[config.mk]
export PLATFORM = asap7
export DESIGN_NAME = sram_req_ctrl_flat
export DESIGN_NICKNAME = d
export VERILOG_FILES = /design/src/rtl/sram_req_if.sv /design/src/rtl/sram_req_ctrl.sv /design/src/flat_wrapper.sv
export SDC_FILE = /design/constraint.sdc
export NUM_CORES = 1
export LEC_CHECK = 0
export BUFFER_PORTS_ARGS = -buffer_cell BUFx4_ASAP7_75t_R
export CELL_PAD_IN_SITES_DETAIL_PLACEMENT = 0
export CELL_PAD_IN_SITES_GLOBAL_PLACEMENT = 1
export CORE_MARGIN = 1
export CORE_UTILIZATION = 40
export CORNER = BC
export DETAILED_ROUTE_END_ITERATION = 6
export PLACE_DENSITY = 0.8
export SLEW_MARGIN = 20
export SYNTH_ARGS = -nofsm -noshare
export SYNTH_HDL_FRONTEND = slang
export SYNTH_SLANG_ARGS = --single-unit
[constraint.sdc]
# times in ps, capacitances in fF
create_clock -name clock -period 212 [get_ports clock]
set_input_delay 42.4 -clock clock [delete_from_list [all_inputs] [get_ports clock]]
set_output_delay 42.4 -clock clock [all_outputs]
set_load 1 [all_outputs]
[src/rtl/sram_req_if.sv]
// Request/response bundle between a requester and sram_req_ctrl.
// The master issues requests and consumes read responses.
interface sram_req_if #(
  parameter int ADDR_W = 11,
  parameter int DATA_W = 32
);
  logic              req_valid;
  logic              req_ready;
  logic              req_write;
  logic [ADDR_W-1:0] req_addr;
  logic [DATA_W-1:0] req_data;
  logic [DATA_W/8-1:0] req_mask;
  logic              resp_valid;
  logic              resp_ready;
  logic [DATA_W-1:0] resp_data;

  modport master (
    output req_valid, req_write, req_addr,
    output req_data, req_mask, resp_ready,
    input  req_ready, resp_valid, resp_data
  );

  modport slave (
    input  req_valid, req_write, req_addr,
    input  req_data, req_mask, resp_ready,
    output req_ready, resp_valid, resp_data
  );
endinterface

[src/rtl/sram_req_ctrl.sv]
// Request front-end for a 1R1W SRAM: writes pass straight through,
// reads are tracked and queued in a small in-order response FIFO.
module sram_req_ctrl #(
  parameter int ADDR_W     = 11,
  parameter int DATA_W     = 32,
  parameter int RESP_DEPTH = 3
) (
  input  logic                clock,
  input  logic                reset,
  sram_req_if.slave           bus,
  output logic                mem_w_en,
  output logic [ADDR_W-1:0]   mem_w_addr,
  output logic [DATA_W-1:0]   mem_w_data,
  output logic [DATA_W/8-1:0] mem_w_mask,
  output logic                mem_r_en,
  output logic [ADDR_W-1:0]   mem_r_addr,
  input  logic [DATA_W-1:0]   mem_r_data
);
  localparam int PW = (RESP_DEPTH > 1) ? $clog2(RESP_DEPTH) : 1;
  localparam int CW = $clog2(RESP_DEPTH + 1);

  logic [DATA_W-1:0] fifo_q [RESP_DEPTH];
  logic [PW-1:0]     head_q;
  logic [PW-1:0]     tail_q;
  logic [CW-1:0]     count_q;
  logic              inflight_q;
  logic [CW-1:0]     occ;
  logic              rd_room;
  logic              wr_acc;
  logic              rd_acc;
  logic              enq;
  logic              deq;

  function automatic logic [PW-1:0] nxt(input logic [PW-1:0] p);
    return (p == PW'(RESP_DEPTH - 1)) ? '0 : p + 1'b1;
  endfunction

  // Room is judged on registered occupancy only, so resp_ready
  // never reaches req_ready combinationally.
  assign occ     = count_q + CW'(inflight_q);
  assign rd_room = occ < CW'(RESP_DEPTH);

  assign bus.req_ready = !reset && (bus.req_write || rd_room);

  assign wr_acc = bus.req_valid && bus.req_ready && bus.req_write;
  assign rd_acc = bus.req_valid && bus.req_ready && !bus.req_write;

  assign mem_w_en   = wr_acc;
  assign mem_w_addr = bus.req_addr;
  assign mem_w_data = bus.req_data;
  assign mem_w_mask = bus.req_mask;
  assign mem_r_en   = rd_acc;
  assign mem_r_addr = bus.req_addr;

  assign enq = inflight_q;
  assign deq = bus.resp_valid && bus.resp_ready;

  assign bus.resp_valid = (count_q != '0);
  assign bus.resp_data  = fifo_q[head_q];

  always_ff @(posedge clock or posedge reset) begin
    if (reset) begin
      head_q     <= '0;
      tail_q     <= '0;
      count_q    <= '0;
      inflight_q <= 1'b0;
    end else begin
      inflight_q <= rd_acc;
      if (enq) tail_q <= nxt(tail_q);
      if (deq) head_q <= nxt(head_q);
      unique case ({enq, deq})
        2'b10:   count_q <= count_q + 1'b1;
        2'b01:   count_q <= count_q - 1'b1;
        default: count_q <= count_q;
      endcase
    end
  end

  // Payload storage carries no reset; validity lives in count_q.
  always_ff @(posedge clock) begin
    if (enq) fifo_q[tail_q] <= mem_r_data;
  end

  a_no_overflow: assert property (
    @(posedge clock) disable iff (reset)
    occ <= CW'(RESP_DEPTH)
  );
endmodule

[src/flat_wrapper.sv]
// flat-port wrapper written by rule: the top's interface ports become plain ports
module sram_req_ctrl_flat 
#(
  parameter int ADDR_W     = 11,
  parameter int DATA_W     = 32,
  parameter int RESP_DEPTH = 3
)
  (clock, reset, mem_w_en, mem_w_addr, mem_w_data, mem_w_mask, mem_r_en, mem_r_addr, mem_r_data, bus_req_valid, bus_req_write, bus_req_addr, bus_req_data, bus_req_mask, bus_resp_ready, bus_req_ready, bus_resp_valid, bus_resp_data);
  sram_req_if #(.ADDR_W(ADDR_W), .DATA_W(DATA_W)) bus_i ();
  input  logic clock;
  input  logic reset;
  output logic mem_w_en;
  output logic [ADDR_W-1:0] mem_w_addr;
  output logic [DATA_W-1:0] mem_w_data;
  output logic [DATA_W/8-1:0] mem_w_mask;
  output logic mem_r_en;
  output logic [ADDR_W-1:0] mem_r_addr;
  input  logic [DATA_W-1:0] mem_r_data;
  input wire logic [$bits(bus_i.req_valid)-1:0] bus_req_valid;
  input wire logic [$bits(bus_i.req_write)-1:0] bus_req_write;
  input wire logic [$bits(bus_i.req_addr)-1:0] bus_req_addr;
  input wire logic [$bits(bus_i.req_data)-1:0] bus_req_data;
  input wire logic [$bits(bus_i.req_mask)-1:0] bus_req_mask;
  input wire logic [$bits(bus_i.resp_ready)-1:0] bus_resp_ready;
  output wire logic [$bits(bus_i.req_ready)-1:0] bus_req_ready;
  output wire logic [$bits(bus_i.resp_valid)-1:0] bus_resp_valid;
  output wire logic [$bits(bus_i.resp_data)-1:0] bus_resp_data;
  assign bus_i.req_valid = bus_req_valid;
  assign bus_i.req_write = bus_req_write;
  assign bus_i.req_addr = bus_req_addr;
  assign bus_i.req_data = bus_req_data;
  assign bus_i.req_mask = bus_req_mask;
  assign bus_i.resp_ready = bus_resp_ready;
  assign bus_req_ready = bus_i.req_ready;
  assign bus_resp_valid = bus_i.resp_valid;
  assign bus_resp_data = bus_i.resp_data;
  sram_req_ctrl #(.ADDR_W(ADDR_W), .DATA_W(DATA_W), .RESP_DEPTH(RESP_DEPTH)) u_core (.clock(clock), .reset(reset), .bus(bus_i), .mem_w_en(mem_w_en), .mem_w_addr(mem_w_addr), .mem_w_data(mem_w_data), .mem_w_mask(mem_w_mask), .mem_r_en(mem_r_en), .mem_r_addr(mem_r_addr), .mem_r_data(mem_r_data));
endmodule
==> results of run 1 <==
## stage by stage
step                hold slack, ps  power [uW]  setup TNS [ps]    util  setup WS, ps
floorplan                    34.02        3234               0       -         40.68
global placement             34.70        3735               0  0.4296         19.35
detailed placement           35.37        3750               0  0.4296         18.79
CTS                          11.81        4335           -1066  0.4509        -34.79
global route                 11.89        4515           -1333  0.4536        -43.34
finish                       13.49        4372           -1053  0.4536        -34.84
## power by group
part           total (uW)  switching [uW]  leakage, uW  internal [uW]
clock network         417             244      0.00127            173
registers            1590             185       0.0154           1410
logic                2360             988       0.0323           1380
## cells by family (layout without fill, tap and decap cells)
logic type	count (synthesis)	in the layout
AO/OA/AOI/OAI	168	168
XOR/XNOR	2	2
other	1	7
buffers and inverters	214	220
AND/OR/NAND/NOR	142	142
flip-flops	103	103
## worst max path at each step
stage | startpoint | endpoint | slack (ps)
finish | u_core.head_q[0] | bus_resp_data[10] | -35
detailed placement | u_core.head_q[0] | bus_resp_data[25] | 19
floorplan | u_core.head_q[0] | bus_resp_data[17] | 41
global route | u_core.head_q[0] | bus_resp_data[6] | -43
CTS | u_core.head_q[0] | bus_resp_data[24] | -35
global placement | u_core.head_q[0] | bus_resp_data[25] | 19
## per-layer routing
layer  wire length [um]  share of wire  GRT usage
M7                    0              0          0
M6                    0              0  0.0007673
M5                   87          0.050    0.03255
M4                  170          0.097    0.02862
M3                  826           0.47     0.1708
M2                  670           0.38     0.1837
## synth_stat cells
library cell / number
BUFx3: 18
AOI21x1: 2
OR3x1: 1
OR3x2: 1
XNOR2x2: 2
OR4x1: 64
OA21x2: 65
OR2x2: 2
OA211x2: 33
BUFx6f: 6
INVx2: 2
AND3x1: 1
BUFx2: 85
AND4x1: 35
AO21x1: 28
OAI21x1: 2
TIEHIx1: 1
INVx1: 100
BUFx4f: 1
DFFHQNx1: 96
NAND2x1: 36
AND3x4: 2
BUFx12f: 1
DFFASRHQNx1: 7
INVx4: 1
AO21x2: 38
## flip-flops by register name, indices dropped and copies added (netlist names)
name            cells
u_core.count_q      2
u_core.enq          1
u_core.fifo_q      96
u_core.head_q       2
u_core.tail_q       2
## repair_timing
item	CTS	global route
cloned	5	0
endpoints found under the setup margin	34	36
setup buffers	5	0
pin swaps	10	14
resized for setup	43	13
## layout make-up
| class | count | area (sq um) | area share |
|---|---|---|---|
| Sequential cell | 103 | 30.65 | 0.3649 |
| Inverter | 103 | 4.578 | 0.05450 |
| Multi-Input combinational cell | 312 | 32.29 | 0.3845 |
| Tap cell | 100 | 2.916 | 0.03472 |
| Clock buffer | 13 | 1.502 | 0.01788 |
| Tie cell | 7 | 0.3062 | 0.003645 |
| Clock inverter | 2 | 0.1458 | 0.001736 |
| Timing Repair Buffer | 102 | 11.61 | 0.1382 |
## worst min-delay path, stage by stage
cell and delay [ps]:
BUFx4 16, INVx1 10, BUFx3 19
==> impl_metrics.csv, run 1 <==
group,metric,value,unit
synth,syn_area,76.01,sq um
placement,hpwlAfterDp,1060,um
route,vias,5576,
setup_path,worstSetupEndpointType,"output pin",
clock_network,root_buffer,"BUFx4",
finish,layout_commonest_cell,"INVx1",
floorplan,start_util,0.4105,
grt,grt_max_degree,65,
synth,yosysTopAreaCell,"DFFHQNx1",
route,drt_iter0_drc,119,
setup_path,path_depth,6,
timing,maxSlewViolCount,0,
synth,synth_warnings,1,
clock_network,cts_buffers,9,
setup_path,critPathTopFamily,"buffers and inverters",
synth,synth_comb_area_leader,"compound AO/OA/AOI/OAI gates",
synth,ys_ff_latch,103,
timing,period_share,1.164,
finish,final_cell_area,84.00,sq um
timing,hold_viol_final,0,
setup_path,slowest_stage,"DFFASRHQNx1",
run,drv_cap,0,
synth,synth-compound-area-share,0.2273,
timing,fin_ws,-34.84,ps
synth,yosysUniqueCellTypes,26,
grt,grt_pass1_wl,2674,um
synth,synth_fa_ha_area_frac,0,
setup_path,cp_max_fo,9,
placement,dpl_cell_area,79.55,sq um
clock_network,cts.path.max_buffers,2,
setup_path,r2r_end,"u_core.fifo_q[1][8]",
floorplan,io_pins,178,
power,powerDensity,52050,nW/um^2
grt,overflow,0,
placement,place.gp.congestion,0.5325,
clock_network,clk_latency,50,ps
synth,synthSimpleGateAreaFrac,0.1857,
clock_network,cts_sinks,103,
timing,worstMarginPinSlew,101.0,ps
timing,rsz0062_at_grt,"yes",
grt,grt_usage,0.08510,
setup_path,worstPathCellList,"BUFx6f -> BUFx12f -> NAND2x1 -> OA211x2 -> AO21x1 -> BUFx4",
power,p_leak,0.04896,uW
setup_path,slowest_delay,48,ps
clock_network,cts.clk_slew.worst_paths,22,ps
finish,syn_to_final_growth,10.51,%
floorplan,core_area,185.2,sq um
finish,antenna_cells,0,
finish,drive_gt1_frac,0.4252,
timing,fin_skew,3.533,ps
timing,fmax,4051,MHz
finish,stdcell_count,742,
timing,post-route-min-period,246.8,ps
floorplan,die_w,15.78,um
synth,synth_area_leaders,"DFFHQNx1 (37%), OA21x2 (8.7%), OR4x1 (8.6%), BUFx2 (8.2%), INVx1 (5.8%)",
setup_path,worst-r2r-setup-slack,25,ps
setup_path,worst-r2r-cell-count,5,
clock_network,h-tree-depth,3,
finish,fillers,900,
setup_path,critPathLaunchType,"flip-flop",
timing,setup_viol,34,
synth,avgSynthCellArea,0.1206,sq um
placement,dp.cells,717,
setup_path,worstPathBufferInverterCount,3,
route,wire_per_inst,2.365,um
synth,synth_top_area_frac,0.3683,
route,drc,0,
route,wl,1755,um
floorplan,die-area,249.1,sq um
route,avgViaCountPerCell,7.515,
clock_network,postCtsHoldBufs,0,
clock_network,cts_tree,"done",
route,dr.pass1.iters,4,
synth,synth_xor_xnor_area_share,0.004220,
synth,ys_seq_area_frac,0.4032,
floorplan,fp.dieH,15.78,um
grt,grt_pass1_vias,5125,
timing,slew_headroom,0.6845,
floorplan,num_rows,50,
route,drt.antenna.violating_nets,0,
status,status,"finished, violations left",
finish,final_nets,722,
synth,netlist_instances,630,
placement,port_buffers,72,
setup_path,crit_type,"reg -> out",
setup_path,r2r_start,"u_core.enq",
finish,final_cell_mix,"INVx1 (100), DFFHQNx1 (96), OA21x2 (65)",
worst_hold_path,min_path_type,"in -> async",
power,vdd_ir_drop_max,8.251,mV
setup_path,arrival,204,ps
status,violations,"setup timing",
setup_path,cp_data_required_time,170,ps
Power figures use the tool's default switching activity.
==> run 2, diff against run 1 <==
- CORE_UTILIZATION: 40 -> 41
- CTS_BUF_LIST: unset -> BUFx4_ASAP7_75t_R
- PLACE_DENSITY: 0.8 -> 0.81
==> impl_metrics.csv, run 2 (synthesized netlist as in run 1, its figures left out) <==
group,metric,value,unit
finish,syn_to_final_growth,8.766,%
setup_path,worst-r2r-cell-count,7,
placement,dp_slack,15.86,ps
clock_network,cts_tree,"done",
finish,drive_gt1_frac,0.4115,
route,drt_iter0_drc,84,
grt,use_m2,0.1900,
power,p_leak,0.04765,uW
clock_network,cts_sinks,103,
grt,use_m3,0.1680,
timing,post-route-min-period,249.2,ps
clock_network,cts.clk_slew.worst_paths,24,ps
route,wl,1695,um
setup_path,critPathLaunchType,"flip-flop",
grt,grt_pass1_vias,5108,
run,drv_cap,0,
finish,final_nets,723,
clock_network,clk_latency,51,ps
power,internal_power,2828,uW
placement,hpwlAfterDp,1035,um
timing,period_share,1.175,
placement,dpl_cell_area,79.40,sq um
placement,port_buffers,72,
power,power_switching,1363,uW
floorplan,fp.dieH,15.62,um
finish,final_cell_area,82.67,sq um
clock_network,cts.path.max_buffers,2,
timing,hold_viol_final,0,
clock_network,cts_buffers,9,
power,seqPwrFrac,0.375,
timing,rsz0062_at_grt,"yes",
floorplan,die_w,15.62,um
power,vdd_ir_drop_max,10.13,mV
finish,final_cell_mix,"INVx1 (100), DFFHQNx1 (96), BUFx4 (75)",
setup_path,cp_max_fo,20,
setup_path,cp_data_required_time,170,ps
route,vias,5590,
grt,overflow,0,
timing,slew_headroom,0.6857,
timing,worstMarginPinSlew,100.6,ps
grt,busiest_layer,"M2",
floorplan,start_util,0.4154,
route,wire_per_inst,2.278,um
clock_network,root_buffer,"BUFx4",
clock_network,h-tree-depth,3,
timing,setup_viol,34,
setup_path,worst-r2r-setup-slack,8,ps
status,status,"finished, violations left",
power,powerDensity,50690,nW/um^2
floorplan,core_area,183.0,sq um
grt,grt_usage,0.08493,
status,violations,"setup timing",
floorplan,num_rows,50,
route,avgViaCountPerCell,7.513,
setup_path,worstSetupEndpointType,"output pin",
finish,layout_commonest_cell,"INVx1",
placement,place.gp.congestion,0.5363,
setup_path,arrival,207,ps
finish,largest_register_ffs,96,
route,drc,0,
route,dr.pass1.iters,4,
route,drt.antenna.violating_nets,0,
power,sw_frac_of_total,0.3252,
timing,fin_ws,-37.17,ps
setup_path,r2r_end,"u_core.fifo_q[0][4]",
finish,antenna_cells,0,
worst_hold_path,min_path_type,"in -> async",
setup_path,crit_type,"reg -> out",
grt,grt_max_degree,66,
grt,m4_usage,0.02705,
floorplan,io_pins,178,
grt,grt_pass1_wl,2647,um
timing,fin_skew,4.074,ps
setup_path,r2r_start,"u_core.enq",
floorplan,die-area,243.8,sq um
timing,fmax,4013,MHz
timing,maxSlewViolCount,0,
power,p_comb_frac,0.532,
power,pwr-share-clk,0.092,
finish,regMostFlops,"u_core.fifo_q",
run 2: worst max-delay path by stage:
stage               cells past startpoint              from  slack, ps                end
detailed placement                      5  u_core.head_q[0]         16  bus_resp_data[26]
finish                                  6  u_core.head_q[0]        -37  bus_resp_data[19]
global route                            6  u_core.head_q[0]        -44  bus_resp_data[12]
CTS                                     6  u_core.head_q[0]        -37  bus_resp_data[26]
global placement                        5  u_core.head_q[0]         18  bus_resp_data[28]
floorplan                               5  u_core.head_q[0]         41  bus_resp_data[17]
run 2: routing by layer:
metal	share of wire	wire, um
M4	0.10	177
M7	0	0
M2	0.37	633
M5	0.041	70
M6	0.0024	4
M3	0.48	810
run 2: critical path, stage by stage, from the launching register on:
cell         delay, ps
DFFASRHQNx1         48
BUFx6f              20
BUFx12f             16
NAND2x1              7
OA211x2             25
AO21x1              16
BUFx4               18
run 2: cell type report:
| cell class | count | area, sq um |
|---|---|---|
| repair buffers | 103 | 11.02 |
| tie cells | 7 | 0.3062 |
| fillers | 934 | 100.3 |
| multi-input cells | 312 | 31.71 |
| clock buffers | 10 | 1.021 |
| clock inverters | 6 | 0.4666 |
| flip-flops and latches | 103 | 30.65 |
| inverters | 103 | 4.578 |
| well taps | 100 | 2.916 |
run 2: through the flow:
step	setup TNS, ps	utilization	std cells	hold slack [ps]	power [uW]
5_1_grt	-1357	0.4518	744	9.229	4332
6_report	-1119	0.4518	744	11.33	4190
3_5_place_dp	0	0.4339	716	34.95	3742
2_1_floorplan	0	-	636	34.02	3234
3_3_place_gp	0	0.4339	716	34.76	3719
4_1_cts	-1129	0.4492	739	9.814	4203
run 2: power groups by stage:
stage,clock network (uW),registers (uW),logic [uW]
after floorplan,0,1600,1630
after global placement,0,1610,2110
after detailed placement,0,1610,2130
after CTS,391,1570,2240
after global routing,409,1590,2330
final,387,1570,2230
run 2: repair_timing:
action | in CTS | in global routing
hold buffers | 0 | 0
resized for setup | 21 | 1
gates cloned | 3 | 0
pin swaps | 3 | 1
endpoints found under the setup margin | 34 | 35
setup buffers | 4 | 5
==> run 3, diff against run 2 <==
- ABC_AREA: unset -> 1
- ABC_CLOCK_PERIOD_IN_PS: unset -> 212
==> impl_metrics.csv, run 3 <==
group,metric,value,unit
power,power_switching,1669,uW
synth,synth_top_area_frac,0.3706,
clock_network,h-tree-depth,3,
clock_network,root_buffer,"BUFx4",
clock_network,clk_latency,49,ps
floorplan,die_w,15.57,um
clock_network,cts.clk_slew.worst_paths,23,ps
setup_path,cp_max_fo,8,
synth,synth_area_leaders,"DFFHQNx1 (37%), OAI21x1 (20%), NAND2x1 (11%), INVx1 (7.8%), BUFx2 (6.6%)",
power,seqPwrFrac,0.369,
timing,tns,-595.9,ps
power,p_comb_frac,0.541,
setup_path,worstPathCellList,"BUFx3 -> INVx5 -> BUFx6f -> AOI22x1 -> OAI21x1 -> BUFx4f",
route,drt.antenna.violating_nets,0,
power,vdd_ir_drop_max,9.080,mV
finish,regMostFlops,"u_core.fifo_q",
route,vias,4603,
clock_network,cts_tree,"done",
worst_hold_path,min_path_type,"in -> reg",
timing,post-route-min-period,232.7,ps
finish,stdcell_count,743,
finish,drive_gt1_frac,0.2078,
finish,regArea,30.65,sq um
finish,final_nets,724,
clock_network,cts_buffers,9,
synth,ys_seq_area_frac,0.4057,
synth,avgSynthCellArea,0.1242,sq um
synth,synth_warnings,1,
finish,fillers,908,
setup_path,slowest_stage,"DFFASRHQNx1",
route,drt_iter0_drc,56,
setup_path,worstSetupEndpointType,"output pin",
synth,synth_common_cells,"INVx1 (134), OAI21x1 (131), NAND2x1 (99), DFFHQNx1 (96), BUFx2 (68)",
timing,fmax,4298,MHz
finish,syn_to_final_growth,11.56,%
synth,async_reset_ff_frac,0.06796,
finish,final_cell_mix,"INVx1 (132), OAI21x1 (131), NAND2x1 (98)",
floorplan,fp.dieH,15.57,um
status,status,"finished, violations left",
power,pwr-share-clk,0.090,
synth,yosysMostFrequentCell,"INVx1",
synth,netlist_instances,608,
grt,overflow,0,
run,drv_cap,0,
power,p_leak,0.04598,uW
floorplan,num_rows,49,
synth,yosysUniqueCellTypes,26,
route,wl,1287,um
setup_path,cp_data_required_time,170,ps
timing,worstMarginPinSlew,92.21,ps
clock_network,cts.path.max_buffers,2,
power,sw_frac_of_total,0.3864,
timing,period_share,1.098,
placement,place.gp.congestion,0.5254,
floorplan,io_pins,178,
route,dr.pass1.iters,3,
clock_network,postCtsHoldBufs,0,
finish,antenna_cells,0,
status,violations,"setup timing",
timing,fin_ws,-20.67,ps
setup_path,arrival,190,ps
synth,syn_area,75.54,sq um
power,powerDensity,51270,nW/um^2
grt,grt_pass1_wl,2132,um
setup_path,critPathLaunchType,"flip-flop",
timing,rsz0062_at_grt,"yes",
synth,synth_ff_type,"DFFHQNx1",
finish,layout_commonest_cell,"INVx1",
route,avgViaCountPerCell,6.195,
synth,ys_ff_latch,103,
finish,multi_input_area,30.97,sq um
finish,fin_util,0.4718,
timing,slew_headroom,0.7119,
grt,grt_max_degree,47,
finish,largest_register_ffs,96,
floorplan,die-area,242.5,sq um
timing,hold_viol_final,0,
timing,fin_skew,2.935,ps
placement,port_buffers,72,
placement,hpwlAfterDp,881,um
route,wire_per_inst,1.732,um
route,drc,0,
synth,yosysTopAreaCell,"DFFHQNx1",
timing,maxSlewViolCount,0,
grt,grt_usage,0.06803,
floorplan,core_area,178.6,sq um
clock_network,cts_sinks,103,
setup_path,slowest_delay,47,ps
timing,setup_viol,34,
power,internal_power,2651,uW
setup_path,crit_type,"reg -> out",
placement,dp_slack,24.32,ps
grt,grt_pass1_vias,4650,
placement,dp.cells,712,
floorplan,start_util,0.4229,
-- run 3: changes by cell type after synthesis, sizes merged, moves of 35 or more --
cell	previous run	this run
OAI21	2	131
NAND2	36	102
AO21	66	2
OA21	65	1
OR4	64	0
AND4	35	0
-- run 3: worst paths after layout --
path                                  endpoint  slack, ps  cells past startpoint             start
max reg2reg                u_core.fifo_q[0][4]         25                      7        u_core.enq
min                                 u_core.enq          7                      2     bus_req_write
max                           bus_resp_data[2]        -21                      6  u_core.head_q[1]
min in group asynchronous           u_core.enq         10                      3             reset
min reg2reg                   u_core.tail_q[0]         43                      1  u_core.tail_q[0]
max in group asynchronous     u_core.tail_q[1]        185                      3             reset
-- run 3: layer usage --
layer  GRT usage  vias to the layer above  wire (um)
M1             -                     1863          -
M5       0.03057                       21         65
M6      0.002871                        0          3
M4       0.01827                      128         86
M3        0.1381                      170        637
M7             0                        -          0
M2        0.1429                     2421        495
-- run 3: worst max-delay path, delay by kind of cell (launching register included) --
kind / cells / cell delay [ps]
DFF: 1 / 47
buffers and inverters: 4 / 63
AOI/OAI and AO/OA: 2 / 26
-- run 3: cell families (layout without fill, tap and decap cells) --
kind of cell / Yosys count / count (layout) / synth area share
XOR/XNOR: 2 / 2 / 0.004246
buffers and inverters: 223 / 254 / 0.1853
other: 1 / 7 / 0.0005790
flip-flops: 103 / 103 / 0.4057
AO/OA/AOI/OAI: 167 / 167 / 0.2693
AND/OR/NAND/NOR: 112 / 112 / 0.1349
-- run 3: cell type report --
type                       count  area share
sequential                   103      0.3637
multi-input combinational    281      0.3675
inverter                     136     0.07180
tap                           98     0.03391
clock buffer                  11     0.01332
tie                            7    0.003633
timing repair buffer         102      0.1413
clock inverter                 5    0.004844
-- run 3: timing repair --
item / in CTS / in global routing
pin swaps: 41 / 15
endpoints found under the setup margin: 35 / 35
cloned: 7 / 1
gates resized for setup: 72 / 4
setup buffers: 6 / 1
-- run 3: power by group through the flow --
stage,clock (uW),sequential [uW],combinational (uW)
after global routing,414,1610,2470
after global placement,0,1640,2080
final,390,1590,2340
after detailed placement,0,1640,2110
after floorplan,0,1620,1600
after CTS,396,1600,2340
-- run 3: per-stage QoR --
stage	cell area (sq um)	hold WS (ps)	power, uW
2_1_floorplan	75.80	39.63	3225
3_3_place_gp	79.65	41.39	3722
3_5_place_dp	79.65	42.95	3748
4_1_cts	83.91	2.324	4338
5_1_grt	84.27	3.626	4496
6_report	84.27	6.796	4321
